### config.mk
export PLATFORM = ihp-sg13g2
export DESIGN_NAME = keypad_scan
export DESIGN_NICKNAME = d
export VERILOG_FILES = /design/src/rtl/keypad_scan.sv
export SDC_FILE = /design/constraint.sdc
export NUM_CORES = 1
export LEC_CHECK = 0
export BUFFER_PORTS_ARGS = -buffer_cell sg13g2_buf_2
export CORE_ASPECT_RATIO = 0.75
export CORE_MARGIN = 22
export CORE_UTILIZATION = 40
export CTS_BUF_LIST = sg13g2_buf_16
export DETAILED_ROUTE_END_ITERATION = 6
export PLACE_DENSITY = 0.62
export SYNTH_ARGS = -nofsm -noshare
export SYNTH_HDL_FRONTEND = slang
export SYNTH_SLANG_ARGS = --single-unit
### constraint.sdc
create_clock -name clk -period 1.85 [get_ports clk]
set_input_delay 0.185 -clock clk [delete_from_list [all_inputs] [get_ports clk]]
set_output_delay 0.185 -clock clk [all_outputs]
set_load 0.05 [all_outputs]
### src/rtl/keypad_scan.sv
// rtl/keypad_scan.sv - 4x4 matrix keypad scanner with debounce, ghost rejection and ready/ack handshake
// Strobes one active-low column at a time, accumulates a full scan, debounces it and encodes the key.
module keypad_scan #(
  parameter int SCAN_DIV       = 5000,
  parameter int DEBOUNCE_SCANS = 4
) (
  input  logic       clk,
  input  logic       rst_n,
  input  logic [3:0] kp_row,
  output logic [3:0] kp_col,
  output logic [3:0] key_code,
  output logic       key_valid,
  output logic       key_pulse,
  output logic       key_ready,
  input  logic       key_ack,
  output logic       overrun
);

  localparam int DW = (SCAN_DIV > 1) ? $clog2(SCAN_DIV) : 1;
  localparam int SW = $clog2(DEBOUNCE_SCANS + 1);
  localparam logic [DW-1:0] DIV_LAST = DW'(SCAN_DIV - 1);
  localparam logic [SW-1:0] DEB_MAX  = SW'(DEBOUNCE_SCANS);

  typedef enum logic {ST_IDLE, ST_HELD} state_t;

  state_t        state, state_next;
  logic [3:0]    row_s1, row_s2;
  logic [DW-1:0] div;
  logic [1:0]    col_idx;
  logic [1:0]    acc_cnt;
  logic [3:0]    acc_code;
  logic          prev_key;
  logic [3:0]    prev_code;
  logic [SW-1:0] stable_cnt;

  logic          sample, scan_end;
  logic [3:0]    pressed;
  logic [2:0]    col_sum;
  logic [3:0]    total;
  logic [1:0]    scan_cnt;
  logic [3:0]    scan_code;
  logic [1:0]    first_row;
  logic          res_key;
  logic [3:0]    res_code;
  logic [SW-1:0] stable_next;
  logic          confirm;
  logic          load_code;

  function automatic logic [3:0] key_map(input logic [1:0] row, input logic [1:0] col);
    case ({row, col})
      4'b00_00: key_map = 4'h1;
      4'b00_01: key_map = 4'h2;
      4'b00_10: key_map = 4'h3;
      4'b00_11: key_map = 4'hA;
      4'b01_00: key_map = 4'h4;
      4'b01_01: key_map = 4'h5;
      4'b01_10: key_map = 4'h6;
      4'b01_11: key_map = 4'hB;
      4'b10_00: key_map = 4'h7;
      4'b10_01: key_map = 4'h8;
      4'b10_10: key_map = 4'h9;
      4'b10_11: key_map = 4'hC;
      4'b11_00: key_map = 4'h0;
      4'b11_01: key_map = 4'hF;
      4'b11_10: key_map = 4'hE;
      default:  key_map = 4'hD;
    endcase
  endfunction

  assign kp_col    = ~(4'b0001 << col_idx);
  assign key_valid = (state == ST_HELD);
  assign sample    = (div == DIV_LAST);
  assign scan_end  = sample && (col_idx == 2'd3);
  assign pressed   = ~row_s2;

  // Fold the current column sample into the running scan totals.
  always_comb begin
    first_row = 2'd0;
    if (pressed[0])      first_row = 2'd0;
    else if (pressed[1]) first_row = 2'd1;
    else if (pressed[2]) first_row = 2'd2;
    else if (pressed[3]) first_row = 2'd3;
    col_sum   = {2'b00, pressed[0]} + {2'b00, pressed[1]}
              + {2'b00, pressed[2]} + {2'b00, pressed[3]};
    total     = {2'b00, acc_cnt} + {1'b0, col_sum};
    scan_cnt  = (total >= 4'd2) ? 2'd2 : total[1:0];
    scan_code = (acc_cnt == 2'd0 && pressed != 4'b0000) ? key_map(first_row, col_idx) : acc_code;
    res_key   = (scan_cnt == 2'd1);
    res_code  = res_key ? scan_code : 4'h0;
    if (res_key == prev_key && res_code == prev_code)
      stable_next = (stable_cnt == DEB_MAX) ? stable_cnt : stable_cnt + SW'(1);
    else
      stable_next = SW'(1);
    confirm = scan_end && (stable_next == DEB_MAX);
  end

  always_ff @(posedge clk or negedge rst_n) begin
    if (!rst_n) state <= ST_IDLE;
    else        state <= state_next;
  end

  always_comb begin
    state_next = state;
    load_code  = 1'b0;
    if (confirm) begin
      if (res_key) begin
        state_next = ST_HELD;
        load_code  = (state == ST_IDLE) || (key_code != res_code);
      end else begin
        state_next = ST_IDLE;
      end
    end
  end

  always_ff @(posedge clk or negedge rst_n) begin
    if (!rst_n) begin
      row_s1     <= 4'b1111;
      row_s2     <= 4'b1111;
      div        <= '0;
      col_idx    <= 2'd0;
      acc_cnt    <= 2'd0;
      acc_code   <= 4'h0;
      prev_key   <= 1'b0;
      prev_code  <= 4'h0;
      stable_cnt <= '0;
      key_code   <= 4'h0;
      key_pulse  <= 1'b0;
      key_ready  <= 1'b0;
      overrun    <= 1'b0;
    end else begin
      row_s1 <= kp_row;
      row_s2 <= row_s1;
      if (sample) begin
        div     <= '0;
        col_idx <= col_idx + 2'd1;
        if (scan_end) begin
          acc_cnt    <= 2'd0;
          acc_code   <= 4'h0;
          prev_key   <= res_key;
          prev_code  <= res_code;
          stable_cnt <= stable_next;
        end else begin
          acc_cnt  <= scan_cnt;
          acc_code <= scan_code;
        end
      end else begin
        div <= div + DW'(1);
      end
      key_pulse <= load_code;
      if (load_code) key_code <= res_code;
      // A simultaneous pulse and ack leaves the new key pending.
      key_ready <= key_pulse | (key_ready & ~key_ack);
      if (key_ack)                     overrun <= 1'b0;
      else if (key_pulse && key_ready) overrun <= 1'b1;
    end
  end

endmodule
==> After elaboration in Yosys (flattened, before gate mapping) <==
Memory sizes are Yosys's and may differ from the RTL's.
Index checks and enable logic that the tools add are counted.
{ "word_totals": {"reg_bits": 45, "rom_bits": 64, "inputBits": 7, "out_inout_bits": 12, "word_cells": 65, "memories": 1} }
{ "op_classes": {"addsub": 7, "order_cmp": 1, "n_eq_ne": 8, "shift": 1, "n_mux": 17, "n_bitwise": 6, "n_reduce_logical": 10} }
{ "mem_list": {"columns": ["memory", "words", "word_bits", "read_ports", "rd_clocked_by_memory_dff", "write_ports", "line", "text"], "rows": [
  ["(name not given)", 16, 4, 1, 0, 0, "50", "case ({row, col})"]
]} }
{ "ops": {"columns": ["operator", "n"], "rows": [
  ["adder 13 x 1 -> 13 bit (second input constant)", 1],
  ["equality test 13 bit (second input constant)", 1],
  ["2-to-1 mux 13 bit", 1],
  ["2-to-1 mux 2 bit", 6],
  ["2-to-1 mux 4 bit", 3],
  ["NOT 4 bit", 2],
  ["equality test 3 bit (second input constant)", 2],
  ["2-to-1 mux 3 bit", 2],
  ["logical AND 1 bit", 5],
  ["2-to-1 mux 1 bit", 5],
  ["adder 2 x 3 -> 4 bit", 1],
  ["equality test 4 bit", 1],
  ["greater-or-equal comparator 4 x 2 -> 1 bit (second input constant)", 1],
  ["!= test 4 bit", 1],
  ["nonzero test 4 bit", 1],
  ["left shift 1 x 2 -> 4 bit (first input constant)", 1],
  ["adder 2 x 1 -> 3 bit", 1],
  ["adder 3 x 1 -> 3 bit", 1],
  ["adder 3 x 1 -> 3 bit (second input constant)", 1],
  ["adder 1 x 1 -> 2 bit", 1],
  ["adder 2 x 1 -> 2 bit (second input constant)", 1],
  ["equality test 2 x 1 -> 1 bit (second input constant)", 1],
  ["equality test 2 bit (second input constant)", 1],
  ["logical NOT 2 bit", 1],
  ["other kinds (7)", 8]
]} }

==> Depth between registers and ports, before layout <==
Gate-level depths: netlist of run 1.
{ "logic_depth": {"word_depth": 15, "ltp_mapped": 10, "ltp_nobuf": 9} }

==> Worst setup path before layout of run 1 <==
OpenSTA, ideal clock, no wires.
{ "synth_path": {"path_type": "flip-flop to flip-flop", "startpoint": "register col_idx[0]", "endpoint": "register key_code[1]", "setup_ns": 0.124, "arrival_time_ns": 1.719, "t_required_ns": 1.726, "slack_ns": 0.007, "path_stages_with_launch": 10, "period_less_slack_ns": 1.843, "cell_sequence": "dfrbpq_1 buf_8 nand2b_1 o21ai_1 o21ai_1 a221oi_1 nand4_1 and3_2 nor4_2 mux2_1"} }
{ "synth_via": {"elab_chain_cells": 9, "elab_cells_between_ends": 14} }
{ "synth_rtl": {"columns": ["item", "line", "text"], "rows": [
  ["start, declared", "29", "logic [1:0] col_idx;"],
  ["start signal, assigned", "135", "col_idx <= col_idx + 2'd1;"],
  ["memory (16 x 4 bit)", null, null],
  ["2-to-1 mux 4 bit", "87", "scan_code = (acc_cnt == 2'd0 && pressed != 4'b0000) ? key_map(first_row, col_idx) : acc_code;"],
  ["2-to-1 mux 4 bit", "89", "res_code = res_key ? scan_code : 4'h0;"],
  ["equality test 4 bit", "90", "if (res_key == prev_key && res_code == prev_code)"],
  ["logical AND 1 bit", "90", null],
  ["2-to-1 mux 3 bit", "90", null],
  ["equality test 3 bit", "94", "confirm = scan_end && (stable_next == DEB_MAX);"],
  ["logical AND 1 bit", "94", null],
  ["2-to-1 mux 1 bit", "105", "if (confirm) begin"],
  ["end signal, assigned", "150", "if (load_code) key_code <= res_code;"],
  ["end, declared", "11", "output logic [3:0] key_code,"]
]} }
Several ways; a longest one is shown, not always the timed one.
A chain may end at the register's enable or synchronous reset.

==> Final worst setup path of run 1 <==
{ "layout_path": {"startpoint": "register acc_cnt[1]", "endpoint": "register key_code[0]"} }
{ "layout_via": {"elab_chain_cells": 11, "elab_cells_between_ends": 18} }
{ "layout_rtl": {"columns": ["item", "line", "text"], "rows": [
  ["start, declared", "30", "logic [1:0] acc_cnt;"],
  ["start signal, assigned", "143", "acc_cnt <= scan_cnt;"],
  ["adder 2 x 3 -> 4 bit", "85", "total = {2'b00, acc_cnt} + {1'b0, col_sum};"],
  ["greater-or-equal comparator 4 x 2 -> 1 bit", "86", "scan_cnt = (total >= 4'd2) ? 2'd2 : total[1:0];"],
  ["2-to-1 mux 2 bit", "86", null],
  ["equality test 2 x 1 -> 1 bit", "88", "res_key = (scan_cnt == 2'd1);"],
  ["2-to-1 mux 4 bit", "89", null],
  ["equality test 4 bit", "90", null],
  ["logical AND 1 bit", "90", null],
  ["2-to-1 mux 3 bit", "90", null],
  ["equality test 3 bit", "94", null],
  ["logical AND 1 bit", "94", null],
  ["2-to-1 mux 1 bit", "105", null]
]} }
Several ways; a longest one is shown, not always the timed one.

==> results.py, run 1 <==
metrics = {
    "clock_tree": {
        "clock_path_buffers": 2,
        "cts_tree": "done",
        "clk_latency_ns": 0.16,
        "cts_hold_buf": 0,
        "htreeDepth": 3,
        "clk_pin_slew_ns": 0.02,
        "cts_root_buf": "buf_16",
        "cts_made_buffers": 9,
        "cts.sinks": 45,
    },
    "synthesis": {
        "synth_top_flop_cell": "dfrbpq_1",
        "synth.ff_latch_count": 45,
        "yosys_warnings": 1,
        "synth_area_leaders": "dfrbpq_1, xnor2_1, nand2_1",
        "synth_seq_area_share": 0.485,
        "syn_area_sq_um": 4550,
        "ys_types": 35,
        "synthesis.nets": 279,
        "synth.top_cell.area_share": 0.485,
        "synth_largest_area_cell": "dfrbpq_1",
        "synth_cells": 272,
        "synth.avg_cell_area_sq_um": 16.7,
    },
    "global_routing": {
        "grt.overflow.total": 0,
        "grt_pass1_wl_mm": 12.6,
        "antenna_found_initial": 0,
        "grtUsageTotal": 0.0492,
        "grt_max_degree": 9,
        "grt_pass1_vias": 2151,
    },
    "timing": {
        "worst_pin_slew_ns": 0.244,
        "skew_ns": 0.00260,
        "hold_ws_ns": 0.128,
        "relSlewSlack": 0.903,
        "drv_fanout": 0,
        "setup_viol": 0,
        "period_share": 0.943,
        "max_freq_mhz": 573,
        "period_minus_slack_ns": 1.74,
        "hold_viol_final": 0,
        "finalSetupTns_ns": 0,
        "drv_slew": 0,
    },
    "outcome": {
        "outcome": "complete, no violations",
    },
    "setup_path": {
        "crit_arrival_ns": 1.79,
        "end_kind": "flop",
        "cp_slowest_stage_delay_ns": 0.31,
        "crit_slowest_cell": "or4_1",
        "cpMostUsedCell": "buf_2",
        "worst-r2r-setup-slack_ns": 0.11,
        "start_kind": "flop",
        "critical_path.max_fanout": 5,
        "crit_type": "reg2reg",
        "worst_ep_required_time_ns": 1.89,
        "crit_chain": "or2_1 > buf_2 > nor3_2 > or4_1 > and2_1 > a22oi_1 > nand4_1 > nor4_2 > buf_2 > mux2_1",
    },
    "floorplan": {
        "core_area_sq_um": 11100,
        "die_w_um": 167,
        "dieHeight_um": 136,
        "pin_count": 19,
        "dieArea_sq_um": 22800,
        "core.rowCount": 24,
        "tapCellCount": 0,
        "initial_core_util": 0.408,
    },
    "drt": {
        "routed_wl_mm": 7.54,
        "postRouteAntennaNets": 0,
        "num_vias": 2019,
        "drt-initial-drc-count": 129,
        "vias_per_cell": 6.17,
        "wl_per_cell_um": 23.0,
        "first_pass_iters": 4,
        "route.detailed.drc": 0,
    },
    "power_and_ir_drop": {
        "power.total_uw": 2420,
        "powerDensity_nw_per_um2": 457,
        "leakage_uw": 0.396,
        "irDropWorstVdd_v": 0.00622,
    },
    "job": {
        "max_cap_violations": 0,
    },
    "place": {
        "place.gp.congestion": 0.499,
        "hpwl_mm": 5.78,
        "dpl_cell_area_sq_um": 4730,
        "numPortBuffers": 18,
    },
    "finish": {
        "seq_area_sq_um": 2220,
        "multi_input_area_sq_um": 2050,
        "final_cell_mix": "dfrbpq_1, buf_1, inv_1",
        "syn2layout_area_growth_pct": 16.5,
        "nets": 333,
        "final_area_sq_um": 5290,
        "drive_gt1_frac": 0.174,
        "fin_util": 0.475,
        "final_common_cell": "dfrbpq_1",
        "fillerInstances": 656,
        "antenna_cells": 0,
    },
    "hold_path": {
        "hold_path.class": "in2reg",
    },
}
state kept, by name, indices dropped and copies added (netlist names):
register    count
div            13
row_s2          4
row_s1          4
prev_code       4
acc_cnt         2
stable_cnt      3
col_idx         2
prev_key        1
key_code        4
key_valid       1
overrun         1
acc_code        4
key_ready       1
key_pulse       1
repair_timing:
action	4_1_cts	5_1_grt
setup endpoints to repair	4	6
setup buffers	0	10
pin swaps	1	13
resized for setup	0	15
gates cloned	0	0
worst max-delay path: cells and delay by family, from the launching register on:
kind / cells / cell delay (ns)
and+or+nand+nor: 6 / 0.93
AOI/OAI and AO/OA: 1 / 0.10
buffers and inverters: 2 / 0.24
muxes: 1 / 0.17
DFF: 1 / 0.19
cell usage after synthesis, types with 3 or more instances:
library cell and number:
nand4_1 11, nand3_1 10, o21ai_1 17, a21o_1 7, buf_1 3, and3_2 3, and4_1 3, nor2b_1 3
nor4_1 5, buf_8 4, nand2b_1 9, nor4_2 4, nor2_1 16, inv_1 25, xnor2_1 13, a221oi_1 3
mux2_1 6, dfrbpq_1 45, and2_1 8, a21oi_1 12, buf_4 3, nor3_1 8, xor2_1 7, nand2_1 22
a22oi_1 8
final cells by class:
type                       count  area share
clock buffer                   9      0.0771
multi-input combinational    190       0.387
timing repair buffer          55      0.0891
clock inverter                 3     0.00308
inverter                      25      0.0257
sequential                    45       0.418
per-layer routing:
metal   part of all wire  routed length [um]  global-route usage
Metal4             0.021                 157                   0
Metal3              0.50                3770              0.0882
Metal5                 0                   0                   0
Metal2              0.48                3610               0.112
power by group:
part,internal (uW),switching [uW]
Clock,710,294
Sequential,1310,6.18
Combinational,37.7,54.2
Total,2060,354
cells by family after synthesis:
kind of cell              count (synthesis)  synth area share
and+or+nand+nor                         116             0.249
AOI/OAI and AO/OA                        48             0.109
DFF                                      45             0.485
buffers and inverters                    37            0.0691
xor gates and xnor gates                 20            0.0639
muxes                                     6            0.0240
final timing paths:
path                                  from          end  depth (start not counted)
worst min-delay path             kp_row[0]    row_s1[0]                          2
worst max register to register  acc_cnt[1]  key_code[0]                         10
worst min register to register   row_s1[3]    row_s2[3]                          0
max in group asynchronous            rst_n       div[2]                          3
worst max-delay path            acc_cnt[1]  key_code[0]                         10
min in group asynchronous            rst_n   acc_cnt[0]                          2
through the flow:
step	setup slack (ns)	instances
3_5_place_dp	-0.0227	305
5_1_grt	-0.0321	327
3_3_place_gp	0.0266	305
6_report	0.106	327
4_1_cts	0.00235	317
2_1_floorplan	0.00663	272
Power figures use the tool's default switching activity.
==> run 2, diff against run 1 <==
--- a/config.mk
+++ b/config.mk
@@ -7,11 +7,12 @@
 export LEC_CHECK = 0
 export BUFFER_PORTS_ARGS = -buffer_cell sg13g2_buf_2
 export CORE_ASPECT_RATIO = 0.75
-export CORE_MARGIN = 22
 export CORE_UTILIZATION = 40
 export CTS_BUF_LIST = sg13g2_buf_16
 export DETAILED_ROUTE_END_ITERATION = 6
+export GPL_TIMING_DRIVEN = 0
 export PLACE_DENSITY = 0.62
+export SETUP_SLACK_MARGIN = 0.4
 export SYNTH_ARGS = -nofsm -noshare
 export SYNTH_HDL_FRONTEND = slang
 export SYNTH_SLANG_ARGS = --single-unit
==> results.py, run 2 (synthesis gave the netlist of run 1 again) <==
metrics = {
    "outcome": {
        "outcome": "finished with violations",
        "failed_checks": "setup timing",
    },
    "drt": {
        "routed_wl_mm": 9.24,
        "wl_per_cell_um": 24.4,
        "postRouteAntennaNets": 0,
        "route.detailed.drc": 0,
        "first_pass_iters": 4,
        "vias_per_cell": 6.02,
        "num_vias": 2281,
        "drt-initial-drc-count": 118,
    },
    "power_and_ir_drop": {
        "pwr-share-comb": 0.057,
        "clockPowerShare": 0.411,
        "power_switching_uw": 385,
        "power.total_uw": 2480,
        "p_int_uw": 2090,
        "leakage_uw": 0.361,
        "sequentialPowerShare": 0.531,
        "powerDensity_nw_per_um2": 406,
        "irDropWorstVdd_v": 0.00561,
        "swShare": 0.155,
    },
    "clock_tree": {
        "clk_latency_ns": 0.16,
        "cts_made_buffers": 9,
        "cts_root_buf": "buf_16",
        "cts.sinks": 45,
        "cts_tree": "done",
        "htreeDepth": 3,
        "clk_pin_slew_ns": 0.02,
        "clock_path_buffers": 2,
    },
    "setup_path": {
        "worstRegToRegCells": 14,
        "crit_path_start": "row_s2[0]",
        "critical_path.max_fanout": 7,
        "end_kind": "flop",
        "endpoint": "key_code[0]",
        "start_kind": "flop",
        "crit_arrival_ns": 1.98,
        "worst-r2r-setup-slack_ns": -0.09,
        "worst_ep_required_time_ns": 1.90,
        "rr_endpoint": "key_code[0]",
        "crit_type": "reg2reg",
        "r2r-start": "row_s2[0]",
    },
    "finish": {
        "final_cell_mix": "buf_1, dfrbpq_1, inv_1",
        "antenna_cells": 0,
        "drive_gt1_frac": 0.245,
        "syn2layout_area_growth_pct": 34.3,
        "fin_cells": 379,
        "largest_register_ffs": 13,
        "nets": 385,
        "largest_register": "div",
        "final_common_cell": "buf_1",
        "fillerInstances": 597,
    },
    "floorplan": {
        "tapCellCount": 0,
        "initial_core_util": 0.409,
        "core_area_sq_um": 11100,
        "pin_count": 19,
        "dieHeight_um": 127,
        "die_w_um": 158,
        "core.rowCount": 24,
        "dieArea_sq_um": 20100,
    },
    "global_routing": {
        "grt_pass1_wl_mm": 14.4,
        "grtUsageTotal": 0.0640,
        "grt_max_degree": 9,
        "grt_pass1_vias": 2254,
        "grt.overflow.total": 0,
        "antenna_found_initial": 0,
    },
    "timing": {
        "max_freq_mhz": 516,
        "setup_ws_ns": -0.0868,
        "rsz0062_at_grt": "true",
        "period_minus_slack_ns": 1.94,
        "skew_ns": 0.00571,
        "hold_viol_final": 0,
        "relSlewSlack": 0.890,
        "period_share": 1.05,
        "drv_slew": 0,
        "setup_viol": 6,
        "finalSetupTns_ns": -0.381,
        "worst_pin_slew_ns": 0.276,
        "drv_fanout": 0,
    },
    "job": {
        "max_cap_violations": 0,
    },
    "place": {
        "place.gp.congestion": 0.469,
        "hpwl_mm": 6.10,
        "post-place-ws_ns": -0.430,
        "numPortBuffers": 18,
        "placed_cells": 309,
    },
    "hold_path": {
        "hold_path.class": "in2reg",
    },
}
[run 2: cell count changes in the layout (fill, tap and decap cells not counted), moves of 5 or more]
cell,before,now
buf_2,22,27
buf_4,0,5
buf_1,31,60
buf_8,2,11
[run 2: worst min-delay path by stage]
stage,slack [ns],cells after the start,from,end
5_1_grt,0.12,2,kp_row[1],row_s1[1]
3_3_place_gp,0.18,0,row_s1[3],row_s2[3]
3_5_place_dp,0.18,0,row_s1[1],row_s2[1]
2_1_floorplan,0.18,0,row_s1[0],row_s2[0]
4_1_cts,0.12,2,kp_row[0],row_s1[0]
6_report,0.13,2,kp_row[2],row_s1[2]
[run 2: cell type report]
| cell class | count | area, sq um | area share |
|---|---|---|---|
| inverter | 25 | 136 | 0.0223 |
| clock inverter | 3 | 16.3 | 0.00268 |
| multi-input combinational | 190 | 2130 | 0.349 |
| buffer | 12 | 200 | 0.0327 |
| timing repair buffer | 95 | 994 | 0.163 |
| clock buffer | 9 | 408 | 0.0669 |
| sequential | 45 | 2220 | 0.364 |
[run 2: through the flow]
| stage | cell area (sq um) | hold slack (ns) | util |
|---|---|---|---|
| 2_1_floorplan | 4550 | 0.184 | - |
| 3_3_place_gp | 4710 | 0.184 | 0.424 |
| 3_5_place_dp | 4850 | 0.184 | 0.436 |
| 4_1_cts | 5890 | 0.121 | 0.531 |
| 5_1_grt | 6100 | 0.123 | 0.550 |
| 6_report | 6100 | 0.130 | 0.550 |
[run 2: metal layers]
| layer | share of wire | global-route usage | routed length [um] |
|---|---|---|---|
| Metal5 | 0 | 0 | 0 |
| Metal3 | 0.44 | 0.106 | 4070 |
| Metal4 | 0.032 | 0 | 295 |
| Metal2 | 0.53 | 0.155 | 4870 |
[run 2: critical path: stages, from the launching register on]
cell and delay [ns]:
dfrbpq_1 0.18, buf_8 0.08, buf_16 0.07, buf_16 0.07, xnor2_1 0.10, nor4_2 0.07
or4_1 0.22, buf_8 0.11, buf_16 0.07, nor4_2 0.09, nand2b_1 0.11, nand4_1 0.17
nor4_2 0.19, buf_8 0.14, mux2_1 0.15
[run 2: power by group through the flow]
stage / registers [uW] / logic [uW] / clock network (uW)
2_1_floorplan: 1320 / 56.1 / 0
3_3_place_gp: 1320 / 85.8 / 0
3_5_place_dp: 1320 / 94.5 / 0
4_1_cts: 1320 / 126 / 1040
5_1_grt: 1320 / 154 / 1080
6_report: 1320 / 142 / 1020
[run 2: repair_timing]
action,4_1_cts,5_1_grt
endpoints found under the setup margin,16,16
hold buffers,0,0
pin swaps,31,11
resized for setup,42,20
setup buffers,47,11
endpoints found under the hold margin,0,0
==> run 3, diff against run 2 <==
--- a/config.mk
+++ b/config.mk
@@ -12,7 +12,6 @@
 export DETAILED_ROUTE_END_ITERATION = 6
 export GPL_TIMING_DRIVEN = 0
 export PLACE_DENSITY = 0.62
-export SETUP_SLACK_MARGIN = 0.4
 export SYNTH_ARGS = -nofsm -noshare
 export SYNTH_HDL_FRONTEND = slang
 export SYNTH_SLANG_ARGS = --single-unit
==> results.py, run 3 (synthesis gave the netlist of run 1 again) <==
metrics = {
    "floorplan": {
        "initial_core_util": 0.409,
        "tapCellCount": 0,
        "core.rowCount": 24,
        "dieHeight_um": 127,
        "pin_count": 19,
        "die_w_um": 158,
        "dieArea_sq_um": 20100,
        "core_area_sq_um": 11100,
    },
    "global_routing": {
        "grtUsageTotal": 0.0614,
        "grt_max_degree": 9,
        "antenna_found_initial": 0,
        "grt_pass1_wl_mm": 13.7,
        "grt.overflow.total": 0,
        "grt_pass1_vias": 2138,
    },
    "power_and_ir_drop": {
        "powerDensity_nw_per_um2": 427,
        "irDropWorstVdd_v": 0.00623,
        "leakage_uw": 0.376,
        "power.total_uw": 2480,
    },
    "setup_path": {
        "cpMostUsedCell": "o21ai_1",
        "cp_slowest_stage_delay_ns": 0.21,
        "start_kind": "flop",
        "worstRegToRegCells": 12,
        "crit_slowest_cell": "a221oi_1",
        "crit_arrival_ns": 1.91,
        "critical_path.max_fanout": 6,
        "crit_type": "reg2reg",
        "crit_chain": "buf_8 > buf_16 > buf_1 > nand2b_1 > o21ai_1 > o21ai_1 > a221oi_1 > nand4_1 > and3_2 > nor4_2 > buf_2 > mux2_1",
        "worst_ep_required_time_ns": 1.89,
        "end_kind": "flop",
    },
    "hold_path": {
        "hold_depth": 2,
        "hold_path.class": "in2reg",
    },
    "drt": {
        "routed_wl_mm": 8.76,
        "postRouteAntennaNets": 0,
        "first_pass_iters": 4,
        "num_vias": 2208,
        "route.detailed.drc": 0,
        "vias_per_cell": 6.25,
        "wl_per_cell_um": 24.8,
        "drt-initial-drc-count": 183,
    },
    "clock_tree": {
        "cts.sinks": 45,
        "cts_hold_buf": 0,
        "clock_path_buffers": 2,
        "htreeDepth": 3,
        "clk_pin_slew_ns": 0.02,
        "cts_root_buf": "buf_16",
        "clk_latency_ns": 0.16,
        "cts_tree": "done",
        "cts_made_buffers": 9,
    },
    "job": {
        "max_cap_violations": 0,
    },
    "timing": {
        "setup_viol": 4,
        "drv_fanout": 0,
        "finalSetupTns_ns": -0.0251,
        "relSlewSlack": 0.900,
        "rsz0062_at_grt": "true",
        "skew_ns": 0.00334,
        "worst_pin_slew_ns": 0.251,
        "setup_ws_ns": -0.0111,
        "hold_ws_ns": 0.128,
        "drv_slew": 0,
        "period_share": 1.01,
        "hold_viol_final": 0,
        "period_minus_slack_ns": 1.86,
        "max_freq_mhz": 537,
    },
    "outcome": {
        "outcome": "finished with violations",
        "failed_checks": "setup timing",
    },
    "finish": {
        "nets": 359,
        "antenna_cells": 0,
        "largest_register": "div",
        "largest_register_ffs": 13,
        "drive_gt1_frac": 0.227,
        "final_cell_mix": "dfrbpq_1, buf_1, inv_1",
        "final_common_cell": "dfrbpq_1",
        "syn2layout_area_growth_pct": 27.6,
        "fin_util": 0.522,
    },
    "place": {
        "hpwl_mm": 6.02,
        "place.gp.congestion": 0.463,
        "numPortBuffers": 18,
    },
}
run 3: changes by cell type in the layout (fill, tap and decap cells not counted), sizes merged:
cell / change
buf: -26
run 3: power by group:
group          switching, uW  internal, uW
logic                   72.1          68.1
registers               3.33          1310
clock network            311           711
run 3: worst paths after layout:
path / startpoint / to / slack (ns)
max in group asynchronous: rst_n / stable_cnt[1] / 0.99
max: row_s2[1] / key_code[3] / -0.01
max reg2reg: row_s2[1] / key_code[3] / -0.01
min reg2reg: row_s1[2] / row_s2[2] / 0.19
min in group asynchronous: rst_n / div[3] / 0.51
min: kp_row[0] / row_s1[0] / 0.13
run 3: timing repair:
action / 4_1_cts / 5_1_grt
resized for setup: 22 / 26
endpoints found under the setup margin: 9 / 9
pin swaps: 17 / 24
setup buffers: 16 / 19
run 3: worst max-delay path: cells and delay by family, from the launching register on:
| family | cells | cell delay, ns |
|---|---|---|
| simple gates | 4 | 0.54 |
| compound gates | 3 | 0.48 |
| flops | 1 | 0.18 |
| buf+inv | 4 | 0.36 |
| mux | 1 | 0.17 |
run 3: stage by stage:
step                worst slack, ns  instances  instance area, sq um
detailed placement           -0.404        309                  4850
finish                      -0.0111        353                  5800
global route                 -0.115        353                  5800
CTS                          0.0132        337                  5500
floorplan                   0.00663        272                  4550
global placement             -0.166        290                  4710
run 3: area by class of cell:
class | instances | area (sq um)
multi-input cells | 190 | 2100
clock inverters | 3 | 16.3
clock buffers | 9 | 408
plain buffers | 11 | 178
inverters | 25 | 136
repair buffers | 70 | 749
flip-flops and latches | 45 | 2210
fillers | 610 | 5300
run 3: routing by layer:
metal,wire length [um],part of all wire,vias up,GRT usage
Metal1,-,-,1136,-
Metal2,4670,0.53,1029,0.153
Metal3,3900,0.45,43,0.0986
Metal4,186,0.021,0,0
Metal5,0,0,-,0
